`src/rtl/stepper_pkg.sv`:
```
// Shared types and coil lookup tables for the step/dir receive path.
// Covers both the full-step and HALF_STEP_EN half-step coil sequences.
package stepper_pkg;

  typedef enum logic [1:0] {
    IDLE,
    FIRST,
    RUN
  } state_e;

  localparam logic DIR_FWD = 1'b1;
  localparam logic DIR_REV = 1'b0;

  localparam logic [15:0] FULL_LUT = {
    4'b1000, 4'b0100, 4'b0010, 4'b0001
  };

  localparam logic [31:0] HALF_LUT = {
    4'b1001, 4'b1000, 4'b1100, 4'b0100,
    4'b0110, 4'b0010, 4'b0011, 4'b0001
  };

  function automatic logic [3:0] full_coil(
    input logic [1:0] idx
  );
    return FULL_LUT[{idx, 2'b00} +: 4];
  endfunction

  function automatic logic [3:0] half_coil(
    input logic [2:0] idx
  );
    return HALF_LUT[{idx, 2'b00} +: 4];
  endfunction

endpackage

```
`src/rtl/step_dir_decoder_sync_edge.sv`:
```
// 2-FF synchroniser plus one output register.
// EDGE=1 gives a rising-edge pulse, EDGE=0 the level, equally delayed.
module sync_edge #(
  parameter bit EDGE = 1'b1
) (
  input  logic clk,
  input  logic rst,
  input  logic d_i,
  output logic q_o
);

  logic s1_q;
  logic s2_q;

  always_ff @(posedge clk) begin
    if (!rst) begin
      s1_q <= 1'b0;
      s2_q <= 1'b0;
    end else begin
      s1_q <= d_i;
      s2_q <= s1_q;
    end
  end

  if (EDGE) begin : g_edge
    logic s3_q;
    logic q_q;
    always_ff @(posedge clk) begin
      if (!rst) begin
        s3_q <= 1'b0;
        q_q  <= 1'b0;
      end else begin
        s3_q <= s2_q;
        q_q  <= s2_q & ~s3_q;
      end
    end
    assign q_o = q_q;
  end else begin : g_level
    // Extra stage keeps dir aligned with the registered step edge
    logic q_q;
    always_ff @(posedge clk) begin
      if (!rst) q_q <= 1'b0;
      else      q_q <= s2_q;
    end
    assign q_o = q_q;
  end

endmodule

```
`src/rtl/step_dir_decoder.sv`:
```
// Step/dir receiver: position count, period measure, coil phase.
// Define HALF_STEP_EN for the 8-entry half-step coil sequence.
module step_dir_decoder
  import stepper_pkg::*;
#(
  parameter int POS_W   = 32,
  parameter int PER_W   = 25,
  parameter int TIMEOUT = 12_000_000
) (
  input  logic                    clk,
  input  logic                    rst,
  input  logic                    step_in,
  input  logic                    dir_in,
  input  logic                    en,
  input  logic                    clr_pos,
  output logic                    step_evt,
  output logic signed [POS_W-1:0] position,
  output logic [PER_W-1:0]        period,
  output logic                    period_valid,
  output logic                    moving,
  output logic [3:0]              coil
);

`ifdef HALF_STEP_EN
  localparam int PH_W = 3;
`else
  localparam int PH_W = 2;
`endif

  localparam logic [PER_W-1:0] GAP_MAX = '1;
  localparam logic [PER_W-1:0] TO_LAST =
    PER_W'(TIMEOUT - 1);

  function automatic logic [3:0] lut(
    input logic [PH_W-1:0] idx
  );
`ifdef HALF_STEP_EN
    return half_coil(idx);
`else
    return full_coil(idx);
`endif
  endfunction

  logic edge_s;
  logic dir_s;
  logic acc;
  logic timeout;

  state_e state_q, state_d;
  logic [POS_W-1:0] pos_q, pos_d;
  logic [PH_W-1:0]  ph_q, ph_d;
  logic [PER_W-1:0] per_q, per_d;
  logic [PER_W-1:0] gap_q, gap_d;
  logic [PER_W-1:0] gap_inc;
  logic             pv_q, pv_d;
  logic             mov_q, mov_d;
  logic             evt_q;
  logic [3:0]       coil_q, coil_d;

  sync_edge #(.EDGE(1'b1)) u_step (
    .clk(clk),
    .rst(rst),
    .d_i(step_in),
    .q_o(edge_s)
  );

  sync_edge #(.EDGE(1'b0)) u_dir (
    .clk(clk),
    .rst(rst),
    .d_i(dir_in),
    .q_o(dir_s)
  );

  always_comb begin
    acc     = edge_s & en;
    timeout = (gap_q == TO_LAST) & ~acc;
    gap_inc = (gap_q == GAP_MAX) ? GAP_MAX
                                 : gap_q + 1'b1;
    state_d = state_q;
    pos_d   = pos_q;
    ph_d    = ph_q;
    per_d   = per_q;
    pv_d    = pv_q;
    mov_d   = mov_q;
    gap_d   = acc ? '0 : gap_inc;

    if (acc) begin
      unique case (dir_s)
        DIR_FWD: begin
          ph_d  = ph_q + 1'b1;
          pos_d = pos_q + 1'b1;
        end
        DIR_REV: begin
          ph_d  = ph_q - 1'b1;
          pos_d = pos_q - 1'b1;
        end
      endcase
    end
    if (clr_pos) pos_d = '0;

    unique case (state_q)
      IDLE: begin
        if (acc) begin
          state_d = FIRST;
          mov_d   = 1'b1;
        end
      end
      FIRST, RUN: begin
        if (acc) begin
          state_d = RUN;
          mov_d   = 1'b1;
          per_d   = gap_inc;
          pv_d    = 1'b1;
        end else if (timeout) begin
          state_d = IDLE;
          mov_d   = 1'b0;
          per_d   = '0;
          pv_d    = 1'b0;
        end
      end
      default: state_d = IDLE;
    endcase

    coil_d = en ? lut(ph_d) : 4'b0000;
  end

  always_ff @(posedge clk) begin
    if (!rst) begin
      state_q <= IDLE;
      pos_q   <= '0;
      ph_q    <= '0;
      per_q   <= '0;
      gap_q   <= '0;
      pv_q    <= 1'b0;
      mov_q   <= 1'b0;
      evt_q   <= 1'b0;
      coil_q  <= 4'b0000;
    end else begin
      state_q <= state_d;
      pos_q   <= pos_d;
      ph_q    <= ph_d;
      per_q   <= per_d;
      gap_q   <= gap_d;
      pv_q    <= pv_d;
      mov_q   <= mov_d;
      evt_q   <= acc;
      coil_q  <= coil_d;
    end
  end

  assign step_evt     = evt_q;
  assign position     = pos_q;
  assign period       = per_q;
  assign period_valid = pv_q;
  assign moving       = mov_q;
  assign coil         = coil_q;

endmodule

```
`config.mk`:
```
export PLATFORM = asap7
export DESIGN_NAME = step_dir_decoder
export DESIGN_NICKNAME = d
export VERILOG_FILES = /design/src/rtl/stepper_pkg.sv /design/src/rtl/step_dir_decoder_sync_edge.sv /design/src/rtl/step_dir_decoder.sv
export SDC_FILE = /design/constraint.sdc
export NUM_CORES = 1
export LEC_CHECK = 0
export BUFFER_PORTS_ARGS = -buffer_cell BUFx2_ASAP7_75t_R
export CAP_MARGIN = 20
export CORE_MARGIN = 1
export CORE_UTILIZATION = 55
export CORNER = TC
export DETAILED_ROUTE_END_ITERATION = 10
export PLACE_DENSITY = 0.81
export SYNTH_ARGS = -nofsm -noshare
export SYNTH_HDL_FRONTEND = slang
export SYNTH_HIERARCHICAL = 1
export SYNTH_MINIMUM_KEEP_SIZE = 0
export SYNTH_SLANG_ARGS = --single-unit
```
`constraint.sdc`:
```
# times in ps, capacitances in fF
create_clock -name clk -period 510 [get_ports clk]
set_input_delay 102 -clock clk [delete_from_list [all_inputs] [get_ports clk]]
set_output_delay 102 -clock clk [all_outputs]
set_load 10 [all_outputs]
```
`asap7_excerpts/config.mk`:
```
# From asap7/config.mk (excerpt)
# The design's config.mk overrides what is set with ?=.
export DONT_USE_CELLS          = *x1p*_ASAP7* *xp*_ASAP7*
export DONT_USE_CELLS          += SDF* ICG*
export PLACE_DENSITY ?= 0.60
export MIN_ROUTING_LAYER       ?= M2
export MIN_CLK_ROUTING_LAYER   ?= M4
export MAX_ROUTING_LAYER       ?= M7
```
`asap7_excerpts/tech.lef`:
```
# From asap7/lef/asap7_tech_1x_201209.lef (excerpt)
LAYER M2
  TYPE ROUTING ;
  DIRECTION HORIZONTAL ;
  WIDTH 0.018 ;
  PITCH 0.045 0.036 ;
END M2
LAYER M3
  TYPE ROUTING ;
  DIRECTION VERTICAL ;
  PITCH 0.036 ;
  WIDTH 0.018 ;
END M3
LAYER M4
  TYPE ROUTING ;
  DIRECTION HORIZONTAL ;
  PITCH 0.048 ;
  WIDTH 0.024 ;
END M4
LAYER M5
  TYPE ROUTING ;
  DIRECTION VERTICAL ;
  PITCH 0.048 ;
  WIDTH 0.024 ;
END M5
LAYER M6
  TYPE ROUTING ;
  DIRECTION HORIZONTAL ;
  PITCH 0.064 ;
  WIDTH 0.032 ;
END M6
LAYER M7
  TYPE ROUTING ;
  DIRECTION VERTICAL ;
  PITCH 0.064 ;
  WIDTH 0.032 ;
  TYPE ROUTING ;
  DIRECTION VERTICAL ;
END M7
# From asap7/lef/asap7sc7p5t_28_R_1x_220121a.lef (excerpt)
SITE asap7sc7p5t
  CLASS CORE ;
  SIZE 0.054 BY 0.270 ;
END asap7sc7p5t
```
`asap7_excerpts/setRC.tcl`:
```
# From asap7/setRC.tcl (excerpt)
# kohm/um and fF/um, for estimates until the routed wires are extracted.
set_layer_rc -layer M2 -resistance 4.62311E-02 -capacitance 1.84542E-01
set_layer_rc -layer M3 -resistance 3.63251E-02 -capacitance 1.53955E-01
set_layer_rc -layer M4 -resistance 2.03083E-02 -capacitance 1.89434E-01
set_layer_rc -layer M5 -resistance 1.93005E-02 -capacitance 1.71593E-01
set_layer_rc -layer M6 -resistance 1.18619E-02 -capacitance 1.76146E-01
set_layer_rc -layer M7 -resistance 1.25311E-02 -capacitance 1.47030E-01
set_wire_rc -signal -resistance 3.23151E-02 -capacitance 1.73323E-01
set_wire_rc -clock -resistance 5.13971E-02 -capacitance 1.44549E-01
```
`asap7_excerpts/cells.lib`:
```
/* Excerpt of the cell library that the flow read, with its values unchanged. It holds, for a
   selection of cell families, the type with the most total area after synthesis of run 1. Some
   cells of the worst setup path after synthesis of run 1 are included. Delay tables are given for
   some arcs of that path. Of an arc's conditions, only those that set its delay on the path are
   kept. Further tables are examples, with their first few index points only. Units and nominal
   conditions, the same in each file, are given once. Everything else is left out. */
/* asap7/lib/NLDM/asap7sc7p5t_AO_RVT_TT_nldm_211120.lib.gz */
library (asap7sc7p5t_AO_RVT_TT_nldm_211120) {
  delay_model : table_lookup;
  capacitive_load_unit (1,ff);
  leakage_power_unit : "1pW";
  time_unit : "1ps";
  voltage_unit : "1V";
  nom_temperature : 25;
  nom_voltage : 0.7;
  operating_conditions (PVT_0P7V_25C) {
    process : 1;
    temperature : 25;
    voltage : 0.7;
  }
  lu_table_template (delay_template_7x7_x1) {
    variable_1 : input_net_transition;
    variable_2 : total_output_net_capacitance;
  }
  cell (AO32x1_ASAP7_75t_R) {
    area : 0.11664;
    pin (Y) {
      direction : output;
      function : "(A1 * A2 * A3) + (B1 * B2)";
      max_capacitance : 46.08;
      timing () {
        related_pin : "A2";
        timing_sense : positive_unate;
        timing_type : combinational;
        when : "(A1 * A3 * B1 * !B2)";
        cell_rise (delay_template_7x7_x1) {
          index_1 ("5, 10, 20, 40, 80, 160, 320");
          index_2 ("0.72, 1.44, 2.88, 5.76, 11.52, 23.04, 46.08");
          values ( \
            "22.5281, 26.2857, 32.7846, 44.6245, 67.5298, 112.993, 203.755", \
            "23.7815, 27.5423, 34.0322, 45.8759, 68.7768, 114.244, 205.011", \
            "26.1772, 29.9335, 36.4262, 48.2761, 71.1838, 116.662, 207.426", \
            "30.3309, 34.1626, 40.7163, 52.5915, 75.5328, 121.016, 211.787", \
            "36.3671, 40.2398, 46.9236, 58.9406, 82.0041, 127.503, 218.291", \
            "44.3404, 48.4541, 55.2372, 67.3392, 90.4334, 136.24, 227.023", \
            "54.0863, 58.6909, 65.8516, 78.1958, 101.28, 146.828, 237.751" \
          );
        }
      }
    }
    pin (A1) {
      direction : input;
      capacitance : 0.502399;
      rise_capacitance : 0.498511;
      fall_capacitance : 0.502399;
    }
    pin (A2) {
      direction : input;
      capacitance : 0.416872;
      rise_capacitance : 0.416872;
      fall_capacitance : 0.413182;
    }
    pin (A3) {
      direction : input;
      capacitance : 0.465327;
      rise_capacitance : 0.465327;
      fall_capacitance : 0.461051;
    }
    pin (B1) {
      direction : input;
      capacitance : 0.443051;
      rise_capacitance : 0.443051;
      fall_capacitance : 0.443037;
    }
    pin (B2) {
      direction : input;
      capacitance : 0.401133;
      rise_capacitance : 0.401133;
      fall_capacitance : 0.395474;
    }
  }
}
/* asap7/lib/NLDM/asap7sc7p5t_INVBUF_RVT_TT_nldm_220122.lib.gz */
library (asap7sc7p5t_INVBUF_RVT_TT_nldm_211120) {
  lu_table_template (delay_template_7x7_x1) {
    variable_1 : input_net_transition;
    variable_2 : total_output_net_capacitance;
  }
  cell (BUFx3_ASAP7_75t_R) {
    area : 0.08748;
    pin (Y) {
      direction : output;
      function : "A";
      max_capacitance : 92.16;
      timing () {
        related_pin : "A";
        timing_sense : positive_unate;
        timing_type : combinational;
        cell_fall (delay_template_7x7_x1) {
          index_1 ("5, 10, 20, 40, 80, 160, 320");
          index_2 ("1.44, 2.88, 5.76, 11.52, 23.04, 46.08, 92.16");
          values ( \
            "16.6395, 18.8667, 22.6254, 29.2754, 41.9648, 67.0208, 116.975", \
            "18.3329, 20.5664, 24.3236, 30.9962, 43.6936, 68.7655, 118.733", \
            "22.0225, 24.2364, 27.9728, 34.4761, 47.1618, 72.2073, 122.171", \
            "28.2286, 30.5576, 34.4179, 41.1153, 53.6814, 78.6843, 128.637", \
            "36.802, 39.3076, 43.3931, 50.3196, 63.009, 88.0221, 137.98", \
            "48.5232, 51.374, 55.7983, 62.9923, 75.8811, 100.929, 150.946", \
            "64.3952, 67.6884, 72.6856, 80.5673, 93.6845, 118.575, 168.232" \
          );
        }
      }
    }
    pin (A) {
      direction : input;
      capacitance : 0.62959;
      rise_capacitance : 0.62959;
      fall_capacitance : 0.629566;
    }
  }
}
/* asap7/lib/NLDM/asap7sc7p5t_SEQ_RVT_TT_nldm_220123.lib */
library (asap7sc7p5t_SEQ_RVT_TT_nldm_220123) {
  power_lut_template (passive_power_template_7x1) {
    variable_1 : input_transition_time;
  }
  cell (DFFHQNx1_ASAP7_75t_R) {
    area : 0.2916;
    leakage_power () {
      value : 229.737;
    }
    pin (QN) {
      direction : output;
      function : "IQN";
      max_capacitance : 46.08;
    }
    pin (CLK) {
      direction : input;
      capacitance : 0.474736;
      rise_capacitance : 0.474467;
      fall_capacitance : 0.474736;
      internal_power () {
        when : "(!D * !QN)";
        fall_power (passive_power_template_7x1) {
          index_1 ("5, 10, 20");
          values ( \
            "0.573837, 0.570405, 0.564506" \
          );
        }
      }
    }
    pin (D) {
      direction : input;
      capacitance : 0.558822;
      rise_capacitance : 0.558822;
      fall_capacitance : 0.555706;
    }
    ff (IQN,IQNN) {
      clocked_on : "CLK";
      next_state : "!D";
    }
  }
}
/* asap7/lib/NLDM/asap7sc7p5t_SIMPLE_RVT_TT_nldm_211120.lib.gz */
library (asap7sc7p5t_SIMPLE_RVT_TT_nldm_211120) {
  lu_table_template (delay_template_7x7_x1) {
    variable_1 : input_net_transition;
    variable_2 : total_output_net_capacitance;
  }
  power_lut_template (power_template_7x7_x1) {
    variable_1 : input_transition_time;
    variable_2 : total_output_net_capacitance;
  }
  cell (AND2x2_ASAP7_75t_R) {
    area : 0.08748;
    leakage_power () {
      value : 149.786;
    }
    pin (Y) {
      direction : output;
      function : "(A * B)";
      max_capacitance : 92.16;
      internal_power () {
        related_pin : "B";
        rise_power (power_template_7x7_x1) {
          index_1 ("5, 10");
          index_2 ("1.44, 2.88, 5.76");
          values ( \
            "0.175097, 0.183024, 0.191141", \
            "0.171715, 0.179555, 0.187858" \
          );
        }
      }
    }
    pin (A) {
      direction : input;
      capacitance : 0.483326;
      rise_capacitance : 0.483326;
      fall_capacitance : 0.470103;
    }
    pin (B) {
      direction : input;
      capacitance : 0.526322;
      rise_capacitance : 0.526025;
      fall_capacitance : 0.526322;
    }
  }
  cell (NOR2x2_ASAP7_75t_R) {
    area : 0.1458;
    pin (Y) {
      direction : output;
      function : "(!A * !B)";
      max_capacitance : 92.16;
      timing () {
        related_pin : "B";
        timing_sense : negative_unate;
        timing_type : combinational;
        cell_rise (delay_template_7x7_x1) {
          index_1 ("5, 10, 20, 40, 80, 160, 320");
          index_2 ("1.44, 2.88, 5.76, 11.52, 23.04, 46.08, 92.16");
          values ( \
            "8.34589, 11.2507, 17.0118, 28.2723, 50.7796, 95.738, 185.601", \
            "9.89096, 12.8734, 18.6496, 29.9308, 52.5435, 97.4514, 187.264", \
            "12.4282, 16.01, 21.7877, 33.1574, 55.6265, 100.49, 190.381", \
            "15.8227, 20.4957, 27.949, 39.6375, 62.1807, 107.256, 196.874", \
            "20.1114, 26.5314, 36.6688, 52.0416, 75.9927, 120.925, 210.315", \
            "25.5267, 34.1195, 47.5992, 68.4126, 100.217, 147.987, 238.288", \
            "32.1251, 43.3743, 61.5303, 89.5269, 132.023, 196.224, 293.337" \
          );
        }
      }
    }
    pin (A) {
      direction : input;
      capacitance : 1.93079;
      rise_capacitance : 1.86264;
      fall_capacitance : 1.93079;
    }
    pin (B) {
      direction : input;
      capacitance : 2.05083;
      rise_capacitance : 2.05083;
      fall_capacitance : 2.04352;
    }
  }
  cell (XNOR2x2_ASAP7_75t_R) {
    area : 0.16038;
    leakage_power () {
      value : 236.537;
    }
    pin (Y) {
      direction : output;
      function : "(A * B) + (!A * !B)";
      max_capacitance : 92.16;
    }
    pin (A) {
      direction : input;
      capacitance : 0.972655;
      rise_capacitance : 0.968393;
      fall_capacitance : 0.972655;
    }
    pin (B) {
      direction : input;
      capacitance : 0.940348;
      rise_capacitance : 0.940348;
      fall_capacitance : 0.83577;
    }
  }
}
```
# Use of the excerpt's cells after synthesis of run 1
[synth_cells_by_type]
columns = ["cell", "n", "area_um2"]
rows = [
  ["DFFHQNx1", 100, 29.160],
  ["AND2x2", 58, 5.074],
  ["XNOR2x2", 31, 4.972],
  ["AO32x1", 21, 2.449],
  ["BUFx3", 3, 0.262],
  ["NOR2x2", 1, 0.146],
  ["types not in the excerpt (32)", 545, 49.135],
  ["all cells", 759, 91.198],
]

# Cell delays on the worst setup path before layout of run 1
# No wires, ideal clock.
[synth_path_start]
path_type = "register to register"
launch_clock_arrival_ps = 0.0
[synth_arcs]
columns = ["cell", "arc", "edge_in_out", "input_slew_ps", "fanout", "load_fF", "arc_delay_ps"]
rows = [
  ["DFFHQNx1", "CLK to QN", "rise to fall", 0.0, 6, 4.17, 62.8],
  ["OR5x1", "A to Y", "fall to fall", 43.1, 4, 2.56, 55.8],
  ["OR5x1", "E to Y", "fall to fall", 29.5, 1, 0.63, 49.4],
  ["BUFx3", "A to Y", "fall to fall", 15.6, 8, 5.65, 26.2],
  ["OR4x2", "C to Y", "fall to fall", 17.3, 7, 4.62, 56.5],
  ["OR4x1", "B to Y", "fall to fall", 28.7, 1, 1.20, 42.3],
  ["BUFx6f", "A to Y", "fall to fall", 17.6, 7, 6.85, 23.3],
  ["NOR2x2", "B to Y", "fall to rise", 12.6, 5, 2.75, 13.4],
  ["BUFx3", "A to Y", "rise to rise", 18.5, 10, 5.66, 26.3],
  ["AO21x1", "B to Y", "rise to rise", 20.8, 2, 0.97, 19.7],
  ["AO32x1", "A2 to Y", "rise to rise", 13.4, 1, 0.53, 23.6],
  ["AND2x2", "B to Y", "rise to rise", 14.3, 1, 0.56, 20.2],
]
[synth_path_end]
arrival_time_ps = 419.5
required_ps = 492.8
setup_slack_ps = 73.3

==> implementation parameters, run 1 <==
Parameter                              Value

Run status
  Result of the run    finished clean

Placed design
  Half-perimeter wire length of the detailed placement result    ~1.2 mm
  PortBufs    69
  Final Wtd Congestion    0.5486
  Area after detailed placement    around 95 sq um
  Number of cells in the design after placement    866

CTS
  Number of H-tree levels    3
  Clk slew on worst S/H paths    32 ps
  CTS tree    done
  CTS root buffer    BUFx4
  PostCTS Resize Cnt    0
  CTS buffer count    9
  Maximum root-to-sink buffer count    2
  Clk Latency, worst-skew pair    70 ps
  Number of clock sinks seen by CTS    100
  Post-CTS setup buffer count    0
  Hold buffers post-CTS    0

Critical path
  Class of the most critical setup path    flip-flop to flip-flop
  Required time of the critical path    567 ps
  Crit path launch type    flip-flop
  Cell class contributing the biggest share of worst-path delay    simple AND/OR/NAND/NOR gates
  Critical path's most frequent cell    OR5x1
  CP arrival    534 ps
  Critical Path Max Stage Delay    ~75 ps
  Worst path bufs/invs    0
  Nature of the critical path endpoint    flip-flop
  Critical path cell sequence    OR5x1, OR5x1, OR4x2, OR4x1, NOR2x2, OR2x2, AO32x1, AND2x2
  Worst path slowest cell    DFFHQNx1
  Maximum fanout count along the critical path    23

Power and ir drop
  Leak pwr    0.1039 uW
  Overall Power    roughly 450 uW
  VDD IR max    2.232 mV
  Power density cells    4628 nW/um^2

STA
  Share of the clock period used by the worst path    0.9360
  Number of hold violations in the final report    0
  Setup TNS    0 ps
  Unrepaired setup endpoints after global routing    false
  Final critical delay including setup and external delays    477.4 ps
  Highest clock rate    2.095 GHz
  Number of failing setup endpoints in the final timing report    0
  Final worst hold slack    46.58 ps
  Final clock skew    6.589 ps
  Worst slew margin    0.5835
  Worst-margin pin slew    about 130 ps
  Max Transition Viols Final    0

Global route
  Vias in the first global route    around 6,000
  Residual overflow from global routing    0
  Pin count of the biggest net entering global routing    57
  Tot GR Track Use    0.09618
  First-pass GRT wire length    2.892 mm

Die
  Die H    14.88 um
  Placeable core region    roughly 160 sq um
  Die outline area    approximately 220 sq um
  Number of core rows    47
  Horizontal extent of the die    between 10 and 15 um
  Starting Density    0.5615
  I/O pin cnt    70

Yosys
  Synth Cell Area    roughly 91 sq um
  Most frequent cells after synthesis    DFFHQNx1 (100), INVx1 (81), BUFx2 (59), AND2x2 (58), AND3x1 (57)
  Number of library cell types mapped by synthesis    38
  Share of the synthesized area in the top cell type    0.3197
  Number of instances in the synthesized netlist    759
  Library cell with the highest instance count after synthesis    DFFHQNx1
  Area contributors post-synth    DFFHQNx1 (32%), AND2x2 (5.6%), AND3x1 (5.5%), XNOR2x2 (5.5%), BUFx2 (4.7%)
  Synth async-reset ratio    0
  Yosys Warn Count    34
  Area leader, netlist    DFFHQNx1
  Share of the synthesized area in compound gates (AO/OA/AOI/OAI)    0.2026
  Area share of and/or/nand/nor cells after synthesis    0.3127
  Dominant synthesized flop cell    DFFHQNx1
  Flip-flop and latch count after synthesis    100
  XOR/XNOR share of the synthesized area    0.07034
  Dominant combinational cell family by area after synthesis    simple AND/OR/NAND/NOR gates
  Proportion of synthesized chip area in sequential cells    0.3197
  Net count after synthesis    766
  Average footprint of a synthesized cell    0.1202 sq um
  Post-synthesis adder-cell area fraction    0.002238

Layout
  Multi-input logic area    between 50 and 60 sq um
  Fraction of layout cells with a size suffix above 1    0.3325
  Area growth from synthesis to layout    6.874%
  Register area    29.16 sq um
  Post-layout net count    790
  # fillers    851
  Final non-filler cell area    97.47 sq um
  Number of diodes    0
  Number of standard cells in the final layout excluding fillers    882

Route
  Total length of routed M3 wires    approximately 870 um
  Detail Route Antenna Nets    0
  Number of design rule violations left after detail routing    0
  Routed WL per cell    1.998 um
  Total Wirelength    roughly 1.8 mm
  Total routed wire length on the M2 layer    between 600 and 700 um
  Total length of routed M4 wires    between 150 and 200 um
  Per-cell via count in the routed design    7.722
  TritonRoute pass-1 iters    3
  Total number of vias    6,811
  Detailed router's first-iteration violation count    216

Flow run
  Number of max-cap violations    0

Hold path
  Class of the tightest hold or removal check    input port to flip-flop
==> layout by cell type, fill, tap and decap left out, types with 27 or more instances in the layout <==
cell / count
AND2x2: 58
OR3x1: 36
AO21x1: 46
DFFHQNx1: 100
AND3x1: 57
BUFx2: 69
NAND2x1: 36
INVx1: 79
NOR2x1: 27
XNOR2x2: 31
==> registers in the layout (all words and copies together), names as in the netlist, 2 cells and up <==
| signal | count |
|---|---|
| coil | 4 |
| gap_q | 25 |
| period | 25 |
| ph_q | 2 |
| position | 32 |
| state_q | 2 |
==> layout make-up <==
| type | count | area share |
|---|---|---|
| clock buffers | 10 | 0.01391 |
| flip-flops and latches | 100 | 0.2992 |
| well taps | 94 | 0.02812 |
| repair buffers | 76 | 0.05909 |
| multi-input cells | 512 | 0.5500 |
| inverters | 84 | 0.03844 |
| clock inverters | 6 | 0.01122 |
==> report_power, final <==
group          switching [uW]  internal [uW]  leakage, uW
registers                3.06            233       0.0219
clock network            92.5           60.5      0.00273
logic                    32.1           29.9       0.0792
==> worst reg2reg max path, delay by kind of cell (launching register included) <==
| kind | cells | stage delay [ps] |
|---|---|---|
| AND/OR/NAND/NOR | 7 | 367 |
| AO/OA/AOI/OAI | 1 | 24 |
| flip-flops | 1 | 75 |
==> per-layer routing <==
| metal | track usage | part of all wire |
|---|---|---|
| M2 | 0.2241 | 0.39 |
| M4 | 0.02715 | 0.097 |
| M5 | 0.02146 | 0.022 |
| M6 | 0 | 0 |
| M3 | 0.1931 | 0.49 |
| M7 | 0 | 0 |
==> path summary, 6_finish.rpt <==
| check | startpoint | end | slack (ps) | depth (start not counted) |
|---|---|---|---|---|
| hold / removal | step_in | u_step/s1_q | 47 | 2 |
| setup reg to reg | gap_q[0] | period[1] | 33 | 8 |
| setup / recovery | gap_q[0] | period[1] | 33 | 8 |
| hold reg to reg | u_step/g_edge.s3_q | u_step/q_o | 51 | 1 |
==> logic make-up after synthesis <==
family,Yosys count
DFF,100
xor gates and xnor gates,40
buffers and inverters,147
and+or+nand+nor,306
AOI/OAI and AO/OA,165
adders and majority gates,1
==> through the flow <==
step / utilization / worst slack (ps)
after detailed placement: 0.5851 / 37.21
after global routing: 0.6001 / 19.42
after global placement: 0.5851 / 43.02
after CTS: 0.6001 / 34.99
final: 0.6001 / 32.65
after floorplan: - / 73.29
(Power assumes the default switching activity.)
==> inputs of run 2 (changes only) <==
RECOVER_POWER = 50   (was unset)
==> implementation parameters, run 2 (synthesis gave the netlist of run 1 again) <==
Parameter                              Value

Die
  Die outline area    221.3 sq um (unchanged)
  Number of core rows    47 (unchanged)
  Starting Density    0.5615 (unchanged)
  Placeable core region    162.4 sq um (unchanged)
  Die H    14.88 um (unchanged)
  I/O pin cnt    70 (unchanged)
  Horizontal extent of the die    14.88 um (unchanged)

CTS
  CTS root buffer    BUFx4
  CTS buffer count    9 (unchanged)
  Clk Latency, worst-skew pair    70 ps (about the same)
  PostCTS Resize Cnt    0 (unchanged)
  Hold buffers post-CTS    0 (unchanged)
  Clk slew on worst S/H paths    32 ps (about the same)
  Maximum root-to-sink buffer count    2 (unchanged)
  Number of clock sinks seen by CTS    100 (unchanged)
  Post-CTS setup buffer count    0 (unchanged)
  Number of H-tree levels    3 (unchanged)
  CTS tree    done

Critical path
  Critical path cell sequence    INVx1, INVx2, BUFx6f, OR5x1, AO22x1, OA211x2, OA211x2, XNOR2x2, OR3x1, AND3x1
  Critical Path Max Stage Delay    65 ps (-11 ps)
  Required time of the critical path    566 ps (about the same)
  CP arrival    537 ps (+3 ps)
  Count of cell instances traversed by the critical path    10 (+2)
  Critical path endpoint    position[28]
  Worst path bufs/invs    3 (+3)
  Cell class contributing the biggest share of worst-path delay    buffers and inverters
  Crit path launch type    flip-flop
  Path depth of the worst reg2reg path    10 (+2)
  Worst reg2reg setup slack    29 ps (-3 ps)
  Worst Setup SP    u_dir/q_o
  Worst path slowest cell    INVx1
  Origin of the critical flop-to-flop path    u_dir/q_o
  Critical path's most frequent cell    OA211x2
  Class of the most critical setup path    flip-flop to flip-flop
  Nature of the critical path endpoint    flip-flop
  Endpoint of the lowest-slack register-to-register path    position[28]
  Maximum fanout count along the critical path    35 (+52%)

Layout
  Number of diodes    0 (unchanged)
  Area growth from synthesis to layout    6.826% (about the same)
  Number of standard cells in the final layout excluding fillers    882 (unchanged)
  Post-layout net count    790 (unchanged)
  # fillers    854 (+0.35%)
  Fraction of layout cells with a size suffix above 1    0.3312 (-0.001269)
  Largest register FFs    32 (unchanged)
  Most common library cell in the layout ignoring fill and taps    DFFHQNx1
  Most used cells in the layout excluding fill and tap cells    DFFHQNx1 (100), INVx1 (80), BUFx2 (71)

STA
  Setup TNS    0 ps (unchanged)
  Max Transition Viols Final    0 (unchanged)
  Share of the clock period used by the worst path    0.9427 (+0.006684)
  Number of hold violations in the final report    0 (unchanged)
  Unrepaired setup endpoints after global routing    false
  Highest clock rate    2.080 GHz (-0.71%)
  Final clock skew    6.526 ps (-0.06341 ps)
  Final critical delay including setup and external delays    480.8 ps (+3.409 ps)
  Worst slew margin    0.5673 (-0.01618)
  Worst-margin pin slew    138.5 ps (+5.176 ps)
  Number of failing setup endpoints in the final timing report    0 (unchanged)

Placed design
  PortBufs    69 (unchanged)
  Final Wtd Congestion    0.5486 (unchanged)
  Half-perimeter wire length of the detailed placement result    1.238 mm (unchanged)
  Number of cells in the design after placement    866 (unchanged)

Route
  Detail Route Antenna Nets    0 (unchanged)
  Detailed router's first-iteration violation count    219 (+1.4%)
  Total number of vias    6,798 (-0.19%)
  TritonRoute pass-1 iters    4 (+1)
  Routed WL per cell    1.997 um (about the same)
  Total Wirelength    1.761 mm (about the same)
  Number of design rule violations left after detail routing    0 (unchanged)
  Total length of routed M3 wires    871 um (unchanged)
  Per-cell via count in the routed design    7.707 (-0.19%)
  Total length of routed M4 wires    170 um (-0.58%)
  Total routed wire length on the M2 layer    680 um (-0.15%)

Global route
  Residual overflow from global routing    0 (unchanged)
  Pin count of the biggest net entering global routing    57 (unchanged)
  Vias in the first global route    6,140 (unchanged)
  Tot GR Track Use    0.09618 (unchanged)
  First-pass GRT wire length    2.892 mm (unchanged)

Run status
  Result of the run    finished clean

Hold path
  Class of the tightest hold or removal check    input port to flip-flop

Power and ir drop
  Leak pwr    0.1038 uW (-0.13%)
  Proportion of power drawn by the clock network    0.339 (about the same)
  Combinational cell fraction of total power    0.137 (about the same)
  Switching power total    127.7 uW (about the same)
  Power density cells    4631 nW/um^2 (about the same)
  Design internal power    323.4 uW (about the same)
  Proportion of power drawn by flip-flops and latches    0.523 (about the same)
  Switch share    0.2830 (about the same)
  VDD IR max    2.233 mV (about the same)

Flow run
  Number of max-cap violations    0 (unchanged)
==> run 2: cell count changes in the layout (fill, tap and decap cells not counted) <==
cell   delta
INVx1     +1
INVx2     -1
BUFx3     -2
BUFx2     +2
==> run 2: stage by stage <==
stage / worst slack [ps] / total power, uW / util / cell area, sq um / hold slack [ps]
after floorplan: 73.29 / 302.6 / - / 91.20 / 51.08
after global placement: 43.02 / 307.2 / 0.5851 / 95.02 / 51.54
after detailed placement: 37.21 / 308.0 / 0.5851 / 95.02 / 52.91
after CTS: 34.99 / 451.7 / 0.6001 / 97.47 / 44.56
after global routing: 19.13 / 461.8 / 0.5999 / 97.42 / 40.88
final: 29.24 / 451.2 / 0.5999 / 97.42 / 46.60
==> run 2: worst min path at each step <==
stage | from | cells after the start | endpoint | slack (ps)
2_1_floorplan | u_step/g_edge.s3_q | 1 | u_step/q_o | 51
4_1_cts | step_in | 2 | u_step/s1_q | 45
3_5_place_dp | u_step/g_edge.s3_q | 1 | u_step/q_o | 53
5_1_grt | step_in | 2 | u_step/s1_q | 41
6_report | step_in | 2 | u_step/s1_q | 47
3_3_place_gp | u_step/g_edge.s3_q | 1 | u_step/q_o | 52
==> run 2: cell type report <==
class	instances	area, sq um	share of cell area
Clock buffer	10	1.356	0.01392
Clock inverter	6	1.094	0.01122
Inverter	84	3.732	0.03831
Multi-Input combinational cell	512	53.61	0.5503
Sequential cell	100	29.16	0.2993
Tap cell	94	2.741	0.02814
Timing Repair Buffer	76	5.730	0.05881
==> run 2: per-layer routing <==
metal	share of wire	global-route usage	vias to the layer above
M7	0	0	-
M6	0	0	0
M5	0.022	0.02146	0
M4	0.097	0.02715	54
M3	0.49	0.1931	420
M2	0.39	0.2241	3649
M1	-	-	2675
==> run 2: power groups by stage <==
stage	clock [uW]	sequential (uW)	combinational, uW
floorplan	0	245	57.5
global placement	0	246	60.9
detailed placement	0	246	61.6
CTS	154	236	61.7
global route	161	236	64.3
finish	153	236	62.0
==> inputs of run 3 (changes only) <==
CELL_PAD_IN_SITES_DETAIL_PLACEMENT = 2   (was unset)
CELL_PAD_IN_SITES_GLOBAL_PLACEMENT = 2   (was unset)
CORE_UTILIZATION = 39   (was 55)
PLACE_DENSITY = 0.87   (was 0.81)
SKIP_LAST_GASP = 1   (was unset)
==> implementation parameters, run 3 (synthesis gave the netlist of run 1 again) <==
Parameter                              Value

CTS
  Number of H-tree levels    3 (unchanged)
  CTS root buffer    BUFx4
  Clk Latency, worst-skew pair    71 ps (about the same)
  Number of clock sinks seen by CTS    100 (unchanged)
  Hold buffers post-CTS    0 (unchanged)
  Maximum root-to-sink buffer count    2 (unchanged)
  Post-CTS setup buffer count    0 (unchanged)
  CTS buffer count    9 (unchanged)
  CTS tree    done
  Clk slew on worst S/H paths    36 ps (+4 ps)
  PostCTS Resize Cnt    0 (unchanged)

Route
  Per-cell via count in the routed design    7.618 (-1.2%)
  TritonRoute pass-1 iters    4 (unchanged)
  Total number of vias    6,856 (+0.85%)
  Detailed router's first-iteration violation count    138 (-37%)
  Total Wirelength    2.134 mm (+21%)
  Routed WL per cell    2.371 um (+19%)
  Detail Route Antenna Nets    0 (unchanged)
  Number of design rule violations left after detail routing    0 (unchanged)

STA
  Minimum setup slack in the final design    29.85 ps (+0.6103 ps)
  Number of hold violations in the final report    0 (unchanged)
  Worst slew margin    0.08282 (-0.4845)
  Share of the clock period used by the worst path    0.9415 (-0.001197)
  Final critical delay including setup and external delays    480.2 ps (-0.6103 ps)
  Final clock skew    6.579 ps (+0.05320 ps)
  Worst-margin pin slew    293.5 ps (+155.0 ps)
  Number of failing setup endpoints in the final timing report    0 (unchanged)
  Setup TNS    0 ps (unchanged)
  Highest clock rate    2.083 GHz (+0.13%)
  Max Transition Viols Final    0 (unchanged)
  Unrepaired setup endpoints after global routing    false

Critical path
  Critical Path Max Stage Delay    76 ps (+11 ps)
  Critical path cell sequence    OR5x1, OR5x1, OR4x2, OR4x1, NOR2x2, OR2x2, AO32x1, AND2x2
  Worst path bufs/invs    0 (-3)
  Worst path slowest cell    DFFHQNx1
  Required time of the critical path    573 ps (+7 ps)
  Maximum fanout count along the critical path    23 (-34%)
  Crit path launch type    flip-flop
  Nature of the critical path endpoint    flip-flop
  Cell class contributing the biggest share of worst-path delay    simple AND/OR/NAND/NOR gates
  Class of the most critical setup path    flip-flop to flip-flop
  Critical path's most frequent cell    OR5x1
  CP arrival    543 ps (+6 ps)

Global route
  Vias in the first global route    6,933 (+13%)
  Residual overflow from global routing    0 (unchanged)
  First-pass GRT wire length    3.419 mm (+18%)
  M2 track demand over resource in global routing    0.1947 (-0.02941)
  Pin count of the biggest net entering global routing    69 (+21%)
  Busiest layer in global routing    M2
  Tot GR Track Use    0.08601 (-0.01017)
  GR Layer Usage M4    0.01367 (-0.01347)
  Global-route track usage on M3    0.1857 (-0.007411)

Placed design
  PortBufs    69 (unchanged)
  Half-perimeter wire length of the detailed placement result    1.504 mm (+21%)
  Setup slack after placement    28.28 ps (-8.935 ps)
  Area after detailed placement    95.72 sq um (+0.74%)
  Final Wtd Congestion    0.5500 (+0.26%)

Die
  Die outline area    299.0 sq um (+35%)
  Placeable core region    230.2 sq um (+42%)
  Horizontal extent of the die    17.29 um (+16%)
  I/O pin cnt    70 (unchanged)
  Die H    17.29 um (+16%)
  Number of core rows    56 (+19%)
  Starting Density    0.3961 (-0.1655)

Run status
  Result of the run    finished clean

Layout
  Area growth from synthesis to layout    7.770%
  Utilization after layout    0.4269 (-0.1730)
  Final non-filler cell area    98.28 sq um (+0.88%)
  Most common library cell in the layout ignoring fill and taps    DFFHQNx1
  # fillers    1,458 (+71%)
  Most used cells in the layout excluding fill and tap cells    DFFHQNx1 (100), INVx1 (80), BUFx2 (72)
  Fraction of layout cells with a size suffix above 1    0.3312 (unchanged)
  Post-layout net count    790 (unchanged)
  Largest register FFs    32 (unchanged)
  Number of diodes    0 (unchanged)

Power and ir drop
  Overall Power    459.6 uW (+1.9%)
  Power density cells    4676 nW/um^2 (+0.97%)
  Leak pwr    0.1039 uW (+0.16%)
  VDD IR max    1.535 mV (-31%)

Hold path
  Class of the tightest hold or removal check    input port to flip-flop

Flow run
  Number of max-cap violations    0 (unchanged)
==> run 3: where the power goes <==
group / total [uW] / switching [uW] / leakage, uW / internal [uW]
combinational: 63.2 / 32.8 / 0.0791 / 30.3
clock: 160 / 96.2 / 0.00284 / 64.1
sequential: 236 / 3.14 / 0.0219 / 233
==> run 3: area by class of cell <==
class / instances / area, sq um / area share
tap: 112 / 3.266 / 0.03323
clock inverter: 5 / 1.268 / 0.01291
timing repair buffer: 76 / 5.774 / 0.05874
sequential: 100 / 29.16 / 0.2967
inverter: 84 / 3.732 / 0.03798
clock buffer: 11 / 1.473 / 0.01498
multi-input combinational: 512 / 53.61 / 0.5455
==> run 3: path summary, 6_finish.rpt <==
| check | startpoint | to | slack (ps) | cells past startpoint |
|---|---|---|---|---|
| worst max-delay path | gap_q[0] | period[6] | 30 | 8 |
| worst min-delay path | step_in | u_step/s1_q | 46 | 2 |
| worst max register to register | gap_q[0] | period[6] | 30 | 8 |
| worst min register to register | u_step/g_edge.s3_q | u_step/q_o | 51 | 1 |
==> run 3: through the flow <==
step,instances,hold slack [ps]
2_1_floorplan,759,51.08
3_3_place_gp,884,51.66
3_5_place_dp,884,52.05
4_1_cts,900,42.66
5_1_grt,900,39.96
6_report,900,46.13
==> run 3: layer usage <==
metal,routed length [um],vias up
M3,1102,287
M4,110,54
M6,0,0
M2,875,3840
M1,-,2675
M7,0,-
M5,46,0
==> run 3: worst register-to-register path: cells and delay by family (launching register included) <==
kind / cells / stage delay (ps)
AOI/OAI and AO/OA: 1 / 25
and+or+nand+nor: 7 / 374
DFF: 1 / 76
